**src/rtl/sc_pe_scheduler.sv**
```systemverilog
// Control sequencer for an SC polar decoder: walks the decoding tree, issues
// f/g batches to the shared PE array and performs the per-leaf bit handshake.
module sc_pe_scheduler #(
  parameter int LOG2N = 9,
  parameter int LOG2P = 6
) (
  input  logic             clk,
  input  logic             rst,
  input  logic             start,
  input  logic             pe_ready,
  input  logic             u_valid,
  output logic             busy,
  output logic             pe_valid,
  output logic             pe_control,
  output logic [3:0]       pe_stage,
  output logic [LOG2N-1:0] pe_batch,
  output logic             leaf_valid,
  output logic [LOG2N-1:0] leaf_idx,
  output logic             done
);

  typedef logic [LOG2N-1:0] idx_t;
  typedef enum logic [1:0] {IDLE, CALC, LEAF, DONE} state_t;

  localparam idx_t LAST_BIT = idx_t'((1 << LOG2N) - 1);

  state_t     state_q;
  idx_t       bit_q;
  logic [3:0] stage_q;
  idx_t       batch_q;
  logic       control_q;
  logic       busy_q;
  logic       pe_valid_q;
  logic       leaf_valid_q;
  logic       done_q;
  idx_t       last_batch_d;
  idx_t       next_bit_d;

  // Lowest set bit of v; v is never zero on any path that uses it.
  function automatic logic [3:0] tz(input idx_t v);
    tz = 4'd0;
    for (int k = LOG2N - 1; k >= 0; k--) begin
      if (v[k]) tz = 4'(k);
    end
  endfunction

  always_comb begin
    last_batch_d = '0;
    if (int'(stage_q) >= LOG2P) begin
      last_batch_d = (idx_t'(1) << (int'(stage_q) - LOG2P)) - idx_t'(1);
    end
    next_bit_d = bit_q + idx_t'(1);
  end

  // NOTE: one clocked block owns state and every output register, so each
  // output changes exactly on the edge that changes the state it describes.
  always_ff @(posedge clk) begin
    if (rst) begin
      state_q      <= IDLE;
      bit_q        <= '0;
      stage_q      <= '0;
      batch_q      <= '0;
      control_q    <= 1'b0;
      busy_q       <= 1'b0;
      pe_valid_q   <= 1'b0;
      leaf_valid_q <= 1'b0;
      done_q       <= 1'b0;
    end else begin
      case (state_q)
        IDLE: begin
          if (start) begin
            bit_q      <= '0;
            stage_q    <= 4'(LOG2N - 1);
            control_q  <= 1'b0;
            batch_q    <= '0;
            busy_q     <= 1'b1;
            pe_valid_q <= 1'b1;
            state_q    <= CALC;
          end
        end
        CALC: begin
          if (pe_ready) begin
            if (batch_q != last_batch_d) begin
              batch_q <= batch_q + idx_t'(1);
            end else if (stage_q != 4'd0) begin
              stage_q   <= stage_q - 4'd1;
              control_q <= 1'b0;
              batch_q   <= '0;
            end else begin
              pe_valid_q   <= 1'b0;
              leaf_valid_q <= 1'b1;
              state_q      <= LEAF;
            end
          end
        end
        LEAF: begin
          if (u_valid) begin
            leaf_valid_q <= 1'b0;
            if (bit_q == LAST_BIT) begin
              done_q  <= 1'b1;
              busy_q  <= 1'b0;
              state_q <= DONE;
            end else begin
              // Next bit re-enters the tree with a g at its trailing-zero stage.
              bit_q      <= next_bit_d;
              stage_q    <= tz(next_bit_d);
              control_q  <= 1'b1;
              batch_q    <= '0;
              pe_valid_q <= 1'b1;
              state_q    <= CALC;
            end
          end
        end
        DONE: begin
          done_q  <= 1'b0;
          state_q <= IDLE;
        end
        default: state_q <= IDLE;
      endcase
    end
  end

  assign busy       = busy_q;
  assign pe_valid   = pe_valid_q;
  assign pe_control = control_q;
  assign pe_stage   = stage_q;
  assign pe_batch   = batch_q;
  assign leaf_valid = leaf_valid_q;
  assign leaf_idx   = bit_q;
  assign done       = done_q;

endmodule

```
**config.mk**
```make
export PLATFORM = asap7
export DESIGN_NAME = sc_pe_scheduler
export DESIGN_NICKNAME = d
export VERILOG_FILES = /design/src/rtl/sc_pe_scheduler.sv
export SDC_FILE = /design/constraint.sdc
export NUM_CORES = 1
export LEC_CHECK = 0
export ABC_AREA = 1
export BUFFER_PORTS_ARGS = -buffer_cell BUFx2_ASAP7_75t_R
export CAP_MARGIN = 0
export CELL_PAD_IN_SITES_DETAIL_PLACEMENT = 0
export CELL_PAD_IN_SITES_GLOBAL_PLACEMENT = 1
export CORE_MARGIN = 1.2
export CORE_UTILIZATION = 38
export CORNER = TC
export CTS_CLUSTER_DIAMETER = 40
export DETAILED_ROUTE_END_ITERATION = 10
export PLACE_DENSITY_LB_ADDON = 0.1
export SLEW_MARGIN = 20
export SYNTH_ARGS = -nofsm -noshare
export SYNTH_HDL_FRONTEND = slang
export SYNTH_SLANG_ARGS = --single-unit
```
**constraint.sdc**
```tcl
# times in ps, capacitances in fF
create_clock -name clk -period 350 [get_ports clk]
set_input_delay 105 -clock clk [delete_from_list [all_inputs] [get_ports clk]]
set_output_delay 105 -clock clk [all_outputs]
set_load 5 [all_outputs]
```
==> Word-level counts from Yosys, hierarchy flattened <==
Index checks and enable logic that the tools add are counted.
{ "totals": {"reg_bits": 29, "in_bits": 5, "out_inout_bits": 27, "word_cells": 101} }
{ "classes": {"n_addsub": 5, "magnitude_cmp": 1, "n_eq_ne": 14, "n_shift": 1, "mux": 57, "reduce_logical": 14} }
{ "op_table": {"columns": ["cell", "count"], "rows": [
  ["9-bit 2-to-1 mux", 9],
  ["4-bit 2-to-1 mux", 15],
  ["1-bit by 32-bit left shift with 9-bit output, first input constant", 1],
  ["9-bit case mux with 3 select lines", 1],
  ["9-bit by 1-bit adder with 9-bit output, second input constant", 2],
  ["1-bit 2-to-1 mux", 18],
  ["9-bit case mux with 2 select lines", 1],
  ["2-bit != test, second input constant", 8],
  ["7-bit AND reduction", 2],
  ["2-bit 2-to-1 mux", 6],
  ["4-bit case mux with 3 select lines", 1],
  ["5-bit AND reduction", 2],
  ["9-bit == test, second input constant", 1],
  ["9-bit != test", 1],
  ["9-bit by 1-bit subtractor with 9-bit output, second input constant", 1],
  ["2-bit case mux with 4 select lines", 1],
  ["4-bit AND reduction", 2],
  ["1-bit case mux with 2 select lines", 3],
  ["1-bit case mux with 3 select lines", 2],
  ["6-bit AND reduction", 1],
  ["2-bit nonzero test", 3],
  ["4-bit by 3-bit subtractor with 5-bit output, second input constant", 1],
  ["2-bit == test, second input constant", 2],
  ["4-bit by 3-bit >= comparator with 1-bit output, second input constant", 1],
  ["other kinds (7)", 7]
]} }

==> Longest topological paths before layout <==
Gate-level depths: netlist (run 1).
{ "logic_depth": {"word_depth": 13, "depth_mapped": 11, "ltp_nobuf": 11} }

==> Worst setup path after synthesis (run 1) <==
OpenSTA, ideal clock, no wires.
{ "synth_path": {"path_type": "register to register", "start": "register stage_q[2] (netlist: pe_stage[2])", "end": "register batch_q[7] (netlist: pe_batch[7])", "setup_time_ps": 21.4, "arrival_ps": 304.0, "t_required_ps": 328.6, "path_slack_ps": 24.6, "path_stages_with_launch": 11, "path_buffers": 1, "period_less_slack_ps": 325.4, "path_cell_list": "DFFHQNx1 INVx5 OAI21x1 XOR2x1 NOR2x1 NAND2x2 NOR2x1 AOI21x1 BUFx6f AOI21x1 NOR3x1"} }
{ "synth_via": {"elab_chain_len": 8, "elab_cells_between_ends": 12, "classes_between": "add/sub: 2; order compare: 1; eq/ne: 2; shift: 1; mux: 4; reduce/logical: 2"} }
{ "synth_rtl": {"columns": ["element", "line_no", "rtl"], "rows": [
  ["from (decl)", "29", "logic [3:0] stage_q;"],
  ["from (signal assigned)", "73", "stage_q <= 4'(LOG2N - 1);"],
  ["from (signal assigned)", "86", "stage_q <= stage_q - 4'd1;"],
  ["from (signal assigned)", "106", "stage_q <= tz(next_bit_d);"],
  ["4-bit by 3-bit subtractor with 5-bit output", "50", "last_batch_d = (idx_t'(1) << (int'(stage_q) - LOG2P)) - idx_t'(1);"],
  ["1-bit by 32-bit left shift with 9-bit output", "50", null],
  ["9-bit by 1-bit subtractor with 9-bit output", "50", null],
  ["9-bit 2-to-1 mux", "49", "if (int'(stage_q) >= LOG2P) begin"],
  ["9-bit != test", "83", "if (batch_q != last_batch_d) begin"],
  ["9-bit 2-to-1 mux", "83", null],
  ["9-bit 2-to-1 mux", "82", "if (pe_ready) begin"],
  ["9-bit case mux with 3 select lines", "69", "case (state_q)"],
  ["to (signal assigned)", "84", "batch_q <= batch_q + idx_t'(1);"],
  ["to (decl)", "30", "idx_t batch_q;"]
]} }
Parallel ways exist; a longest one is shown, timed or not. The select of a mux whose other input is x is not followed.
A chain may end at the register's enable or synchronous reset.

==> Worst setup path in the final report (run 1) <==
{ "layout_path": {"start": "register stage_q[0] (netlist: pe_stage[0])", "end": "register batch_q[4] (netlist: pe_batch[4])"} }
Same word-level chain as after synthesis.

==> results of run 1 <==
layout by cell type, fill, tap and decap left out, types with 6 or more instances in the layout:
master / synthesis / layout
BUFx2: 3 / 39
OA21x2: 10 / 10
INVx1: 34 / 34
DFFHQNx1: 29 / 27
AND2x2: 13 / 13
NOR2x1: 26 / 26
OAI21x1: 18 / 18
NAND2x2: 6 / 6
AOI21x1: 19 / 19
AND3x1: 15 / 15
AO21x1: 11 / 11
NAND2x1: 32 / 32
BUFx3: 3 / 12
XOR2x2: 13 / 13
cell families (layout without fill, tap and decap cells):
kind of cell              count (synthesis)  count (layout)  share of synthesized area [%]
xor gates and xnor gates                 16              16                           8.16
AOI/OAI and AO/OA                        64              64                           22.5
buffers and inverters                    49              93                           8.67
and+or+nand+nor                         108             108                           33.9
DFF                                      29              29                           26.8
sequential cells by signal, summed over array words and instances (netlist names):
name / count
pe_control: 1
leaf_valid: 1
busy: 1
pe_batch: 9
leaf_idx: 9
state_q: 2
pe_valid: 1
pe_stage: 4
done: 1
stage by stage:
stage / setup WS, ps / total power [W] / hold slack [ps] / cell area [µm²] / cells
after detailed placement: 2.46 / 0.000561 / 53.5 / 36.2 / 368
after floorplan: 24.6 / 0.000495 / 51.5 / 31.6 / 266
final: 13.5 / 0.000613 / 52.4 / 36.8 / 376
after global placement: 4.59 / 0.000564 / 53.1 / 36.2 / 368
after global routing: 0.328 / 0.000639 / 54.3 / 36.8 / 376
after CTS: 10.4 / 0.000617 / 53.1 / 36.8 / 376
area by class of cell:
type | instances | area share [%]
inverters | 41 | 5.34
flip-flops and latches | 29 | 23.0
multi-input cells | 188 | 55.4
repair buffers | 44 | 9.38
clock buffers | 8 | 1.58
well taps | 66 | 5.23
how the worst max path moves through the flow:
stage / end / slack, ps / cells after the start
2_1_floorplan: pe_batch[7]$_SDFFE_PP0P_ / 25 / 10
3_3_place_gp: pe_batch[4]$_SDFFE_PP0P_ / 5 / 9
3_5_place_dp: pe_batch[4]$_SDFFE_PP0P_ / 2 / 9
4_1_cts: pe_batch[4]$_SDFFE_PP0P_ / 10 / 10
5_1_grt: pe_batch[4]$_SDFFE_PP0P_ / 0.3 / 11
6_report: pe_batch[4]$_SDFFE_PP0P_ / 13 / 9
routing by layer:
layer  wire length, µm  up-vias  GRT usage (%)
M1                   -      932              -
M2                 286     1203           13.9
M3                 278       89           11.0
M4                  36       24           1.87
M5                  21        0           1.90
M6                   0        0              0
M7                   0        -              0
power breakdown:
part           internal [W]  switching [W]  total [W]
Clock             0.0000229      0.0000354  0.0000583
Sequential         0.000136      0.0000314   0.000168
Combinational      0.000156       0.000231   0.000387
Total              0.000315       0.000298   0.000613
==> results.yml, run 1 <==
min_path:
  hold_depth: 1
  hold_end: "leaf_valid$_SDFFE_PP0P_"
  min_from: "leaf_valid$_SDFFE_PP0P_"
  hold_class: "reg2reg"
run:
  cap_viol_max_count: 0
grt:
  grt_pass1_vias: 2159
  grt_max_degree: 17
  grt_pass1_wl_um: 1030
  grt_overflow_total: 0
  grt_usage_pct: 5.89
timing:
  rsz0062_at_grt: "false"
  skew_ps: 3.79
  tightestPinTransition_ps: 128
  period_minus_slack_ps: 337
  setup-violations-final: 0
  hold_viol: 0
  fin_crit_sh_pct: 96.1
  slew_viol_final: 0
  relSlewSlack_pct: 60.0
  fmax_mhz: 2970
  setup_tns_ps: 0
worst_setup_path:
  crit_buf_inv: 1
  critical_path_class: "reg2reg"
  cp-startpoint: "pe_stage[0]$_SDFFE_PP0P_"
  r2r_slack_ps: 13
  critPathRequiredTime_ps: 389
  path_delay_family: "simple AND/OR/NAND/NOR gates"
  critPathMaxFanout: 12
  cp-end-kind: "flip-flop"
  slowest_stage: "DFFHQNx1"
  critPathArrivalTime_ps: 376
  startpoint_type: "flip-flop"
  rr_worst_depth: 9
  r2r-end: "pe_batch[4]$_SDFFE_PP0P_"
  slowest_delay_ps: 84
  worstPathCellList: "NOR2x1, AOI21x1, XOR2x2, NAND3x1, NOR2x1, AOI21x1, BUFx6f, AND2x2, OA21x2"
  reg2reg_from: "pe_stage[0]$_SDFFE_PP0P_"
final_layout:
  seq_area_um2: 8.49
  utilization_pct: 45.6
  insertedDiodeCount: 0
  nNetsFinal: 314
  drive_gt1_share_pct: 35.8
  fillCellCount: 469
  multiInputGateArea_um2: 20.4
  area_growth_pct: 16.5
logic_synthesis:
  synth_nets: 271
  yosysTopAreaCell: "DFFHQNx1"
  async_reset_ff_share_pct: 0
  syn_area_per_cell_um2: 0.119
  netlist_top_cells_count: "INVx1 (34), NAND2x1 (32), DFFHQNx1 (29)"
  yosysMostFrequentCell: "INVx1"
  ys.flop_type: "DFFHQNx1"
  yosysSeqAreaShare_pct: 26.8
  syn-instance-count: 266
  synth_seq_cells: 29
  synth_top_cell_area_share_pct: 26.8
  yosysUniqueCellTypes: 29
  synth.area.top_cells: "DFFHQNx1 (27%), NAND2x1 (8.9%), NOR2x1 (7.2%)"
  yosysWarnings: 1
  syn-cell-area_um2: 31.6
clocking:
  root_buffer: "BUFx2"
  cts_setup_buffers: 0
  clock_path_buffers: 2
  cts_hold_buf: 0
  clock-sinks: 29
  h-tree-depth: 2
  clk_pin_slew_ps: 29
  cts_resized: 0
  numCtsBuffers: 5
  clock_latency_ps: 51
  cts_tree: "built"
floorplanning:
  die_y_um: 11.5
  die-area_um2: 133
  row_count: 33
  io_pins: 32
  initial_core_util_pct: 39.1
  die_w_um: 11.5
  core_area_um2: 80.8
status:
  run_status: "finished, final reports clean"
drt:
  drt.antenna.violating_nets: 0
  routed_wl_um: 621
  vias_per_cell: 5.98
  drtIter0Drc: 98
  num_vias: 2248
  wl_per_cell_um: 1.65
  dr.pass1.iters: 2
  drc: 0
pwr:
  p_leak_nw: 33.0
  peakVddDrop_mv: 3.82
  power_density_nw_per_um2: 16700
placed_design:
  port_buffers: 31
  gp_congestion: 0.548
  place_hpwl_um: 500
Note: power is estimated with default switching activity, not from simulation.
==> inputs of run 2 (changes only) <==
--- a/config.mk
+++ b/config.mk
@@ -15,7 +15,7 @@
 export CORNER = TC
 export CTS_CLUSTER_DIAMETER = 40
 export DETAILED_ROUTE_END_ITERATION = 10
-export PLACE_DENSITY_LB_ADDON = 0.1
+export PLACE_DENSITY = 0.67
 export SLEW_MARGIN = 20
 export SYNTH_ARGS = -nofsm -noshare
 export SYNTH_HDL_FRONTEND = slang
==> constraint.sdc (replaced) <==
# times in ps, capacitances in fF
create_clock -name clk -period 370 [get_ports clk]
set_input_delay 111 -clock clk [delete_from_list [all_inputs] [get_ports clk]]
set_output_delay 111 -clock clk [all_outputs]
set_load 5 [all_outputs]
==> results.yml, run 2 (same netlist as run 1, synthesis figures left out) <==
worst_setup_path:
  cp-end-kind: "flip-flop"
  startpoint_type: "flip-flop"
  critPathArrivalTime_ps: 384
  path_delay_family: "flip-flops"
  slowest_delay_ps: 88
  critPathMaxFanout: 10
  crit_buf_inv: 2
  slowest_stage: "DFFHQNx1"
  worstPathCellList: "INVx5, OAI21x1, XOR2x1, NOR2x1, NAND2x2, OAI21x1, BUFx3, NAND2x1, NAND2x1, AOI21x1"
  critical_path_class: "reg2reg"
  critPathRequiredTime_ps: 406
run:
  cap_viol_max_count: 0
timing:
  slew_viol_final: 0
  fmax_mhz: 2870
  period_minus_slack_ps: 348
  relSlewSlack_pct: 57.4
  rsz0062_at_grt: "false"
  setup-violations-final: 0
  skew_ps: 6.09
  tightestPinTransition_ps: 136
  fin_crit_sh_pct: 94.1
  fin_ws_ps: 21.7
  hold_viol: 0
  setup_tns_ps: 0
clocking:
  clock_latency_ps: 52
  clock_path_buffers: 2
  cts_hold_buf: 0
  cts_tree: "built"
  numCtsBuffers: 5
  clk_pin_slew_ps: 33
  clock-sinks: 29
  root_buffer: "BUFx2"
  h-tree-depth: 2
final_layout:
  area_growth_pct: 15.6
  final_common_cell: "BUFx2"
  stdcell_area_um2: 36.6
  drive_gt1_share_pct: 34.2
  utilization_pct: 45.2
  nNetsFinal: 308
  final_cell_mix: "BUFx2 (37), INVx1 (34), NAND2x1 (32)"
  fillCellCount: 446
  insertedDiodeCount: 0
pwr:
  power_density_nw_per_um2: 16000
  p_sw_w: 0.000281
  p_seq_share_pct: 27.2
  clock_power_share_pct: 12.6
  peakVddDrop_mv: 3.36
  p_leak_nw: 32.5
  p_int_w: 0.000304
  total_power_w: 0.000585
  pwr-share-comb_pct: 60.1
  p_sw_share_pct: 48.0
grt:
  grt_pass1_vias: 2095
  grt_max_degree: 17
  grt_pass1_wl_um: 1020
  grt_overflow_total: 0
  grt_usage_pct: 5.86
drt:
  drtIter0Drc: 66
  routed_wl_um: 623
  routed-wl-m4_um: 45
  drc: 0
  num_vias: 2278
  wl_m3_um: 268
  drt-m2-wl_um: 291
  dr.pass1.iters: 2
  drt.antenna.violating_nets: 0
  wl_per_cell_um: 1.68
  vias_per_cell: 6.16
floorplanning:
  die_y_um: 11.5
  die-area_um2: 133
  io_pins: 32
  core_area_um2: 80.8
  initial_core_util_pct: 39.1
  row_count: 33
  die_w_um: 11.5
placed_design:
  place_hpwl_um: 489
  port_buffers: 31
  gp_congestion: 0.552
  placed_cell_area_um2: 35.7
  place_ws_ps: 10.8
status:
  run_status: "finished, final reports clean"
min_path:
  hold_class: "reg2reg"
-- run 2: cell types whose count changed in the layout (fill, tap and decap cells not counted), sizes merged --
cell | previous run | this run
BUF | 52 | 46
-- run 2: final timing paths --
path / start / slack (ps) / to / cells after the start
setup / recovery: pe_stage[2]$_SDFFE_PP0P_ / 22 / pe_control$_SDFFE_PP0P_ / 10
hold / removal: leaf_valid$_SDFFE_PP0P_ / 55 / leaf_valid$_SDFFE_PP0P_ / 1
setup reg to reg: pe_stage[2]$_SDFFE_PP0P_ / 22 / pe_control$_SDFFE_PP0P_ / 10
hold reg to reg: leaf_valid$_SDFFE_PP0P_ / 55 / leaf_valid$_SDFFE_PP0P_ / 1
-- run 2: cell type report --
cell class	instances	area (µm²)	area share, %
clock buffers	8	0.846	2.31
inverters	41	1.97	5.38
multi-input cells	188	20.4	55.8
flip-flops and latches	29	8.47	23.2
well taps	66	1.92	5.27
repair buffers	38	2.93	8.02
-- run 2: worst register-to-register path, stage delays in order (launching register included) --
cell	delay (ps)
DFFHQNx1	88
INVx5	24
OAI21x1	28
XOR2x1	28
NOR2x1	18
NAND2x2	18
OAI21x1	25
BUFx3	42
NAND2x1	33
NAND2x1	16
AOI21x1	13
-- run 2: power by group through the flow --
stage	Combinational (W)	Sequential [W]	Clock (W)
2_1_floorplan	0.000314	0.000154	0
3_5_place_dp	0.000353	0.000164	0
5_1_grt	0.000370	0.000161	0.0000780
4_1_cts	0.000354	0.000159	0.0000747
6_report	0.000352	0.000159	0.0000740
3_3_place_gp	0.000354	0.000164	0
-- run 2: routing by layer --
metal	GRT usage (%)	share of wire (%)	vias to the layer above
M5	1.57	2.9	0
M2	14.9	47	1221
M3	10.5	43	114
M4	1.64	7.2	22
M1	-	-	921
M7	0	0	-
M6	0	0	0
-- run 2: what timing repair did --
item                                    CTS  global route
resized for setup                         0             1
endpoints found under the setup margin    0             1
setup buffers                             0             0
-- run 2: per-stage QoR --
step	hold WS [ps]	instances
after floorplan	51.5	266
after global placement	53.1	362
after detailed placement	55.5	362
after CTS	55.5	370
after global routing	59.0	370
final	54.5	370
==> inputs of run 3 (changes only) <==
--- a/config.mk
+++ b/config.mk
@@ -11,11 +11,12 @@
 export CELL_PAD_IN_SITES_DETAIL_PLACEMENT = 0
 export CELL_PAD_IN_SITES_GLOBAL_PLACEMENT = 1
 export CORE_MARGIN = 1.2
-export CORE_UTILIZATION = 38
+export CORE_UTILIZATION = 45
 export CORNER = TC
 export CTS_CLUSTER_DIAMETER = 40
 export DETAILED_ROUTE_END_ITERATION = 10
-export PLACE_DENSITY = 0.67
+export PLACE_DENSITY = 0.77
+export REMOVE_ABC_BUFFERS = 1
 export SLEW_MARGIN = 20
 export SYNTH_ARGS = -nofsm -noshare
 export SYNTH_HDL_FRONTEND = slang
==> results.yml, run 3 (same netlist as run 1, synthesis figures left out) <==
timing:
  hold_viol: 0
  setup-violations-final: 0
  period_minus_slack_ps: 350
  setup_tns_ps: 0
  fin_ws_ps: 20.3
  relSlewSlack_pct: 61.2
  fin_crit_sh_pct: 94.5
  slew_viol_final: 0
  tightestPinTransition_ps: 124
  rsz0062_at_grt: "false"
  fmax_mhz: 2860
  skew_ps: 6.18
clocking:
  clk_pin_slew_ps: 30
  clock_latency_ps: 52
  cts_hold_buf: 0
  numCtsBuffers: 5
  cts_resized: 0
  clock_path_buffers: 2
  clock-sinks: 29
  root_buffer: "BUFx2"
  cts_tree: "built"
  h-tree-depth: 2
  cts_setup_buffers: 0
floorplanning:
  core_area_um2: 67.4
  initial_core_util_pct: 46.9
  die-area_um2: 116
  io_pins: 32
  die_w_um: 10.8
  die_y_um: 10.8
  row_count: 30
drt:
  drt.antenna.violating_nets: 0
  drtIter0Drc: 33
  drc: 0
  dr.pass1.iters: 2
  routed_wl_um: 585
  vias_per_cell: 6.21
  wl_per_cell_um: 1.61
  num_vias: 2262
worst_setup_path:
  cp-end-kind: "flip-flop"
  startpoint_type: "flip-flop"
  reg2reg_from: "pe_stage[2]$_SDFFE_PP0P_"
  critPathMaxFanout: 9
  slowest_stage: "DFFHQNx1"
  critPathArrivalTime_ps: 396
  worstPathCellList: "NOR2x2, XOR2x2, NAND2x1, AOI21x1, NAND2x2, OAI21x1, BUFx3, NOR2x1, AND2x2, OA21x2"
  slowest_delay_ps: 88
  cp-startpoint: "pe_stage[2]$_SDFFE_PP0P_"
  critical_path_class: "reg2reg"
  critPathRequiredTime_ps: 416
final_layout:
  area_growth_pct: 14.9
  drive_gt1_share_pct: 33.9
  final_common_cell: "BUFx2"
  final_cell_mix: "BUFx2 (37), INVx1 (34), NAND2x1 (32)"
  nNetsFinal: 308
  insertedDiodeCount: 0
  utilization_pct: 53.9
  instances_no_fill: 364
pwr:
  p_leak_nw: 32.2
  total_power_w: 0.000586
  peakVddDrop_mv: 3.91
  power_density_nw_per_um2: 16200
grt:
  grt_overflow_total: 0
  grt_pass1_vias: 2114
  grt_usage_pct: 6.53
  grt_pass1_wl_um: 963
  grt_max_degree: 17
placed_design:
  place_hpwl_um: 469
  dpl.cell_count: 356
  place_ws_ps: 6.98
  gp_congestion: 0.557
  port_buffers: 31
min_path:
  min_from: "leaf_valid$_SDFFE_PP0P_"
  hold_class: "reg2reg"
run:
  cap_viol_max_count: 0
status:
  run_status: "finished, final reports clean"
==> run 3: through the flow <==
step | hold WS (ps) | area (µm²)
6_report | 52.0 | 36.3
5_1_grt | 55.0 | 36.3
4_1_cts | 52.6 | 36.3
3_5_place_dp | 53.3 | 35.5
3_3_place_gp | 53.1 | 35.5
2_1_floorplan | 51.5 | 30.8
==> run 3: layout make-up <==
class                   count  area, µm²
multi-input cells         188       20.4
flip-flops and latches     29       8.46
well taps                  60       1.75
inverters                  41       1.97
repair buffers             38       2.87
fillers                   384       31.1
clock buffers               8      0.846
==> run 3: final timing paths <==
path,endpoint,slack [ps],depth (start not counted)
worst max-delay path,pe_batch[4]$_SDFFE_PP0P_,20,10
worst min-delay path,leaf_valid$_SDFFE_PP0P_,52,1
worst max register to register,pe_batch[4]$_SDFFE_PP0P_,20,10
worst min register to register,leaf_valid$_SDFFE_PP0P_,52,1
==> run 3: layer usage <==
metal	wire (µm)	global-route usage [%]	share of wire [%]	vias up
M7	0	0	0	-
M6	0	0	0	0
M5	21	1.87	3.6	0
M4	34	2.13	5.8	28
M3	271	12.5	46	88
M2	258	15.3	44	1225
M1	-	-	-	921
==> run 3: power by group <==
group          internal (W)  switching, W
combinational      0.000139      0.000216
clock             0.0000389     0.0000340
sequential         0.000129     0.0000296
total              0.000307      0.000280
==> run 3: critical path, delay by kind of cell, from the launching register on <==
kind,cells,cell delay (ps)
flops,1,88
simple gates,5,87
compound gates,3,84
xor+xnor,1,41
buf+inv,1,40
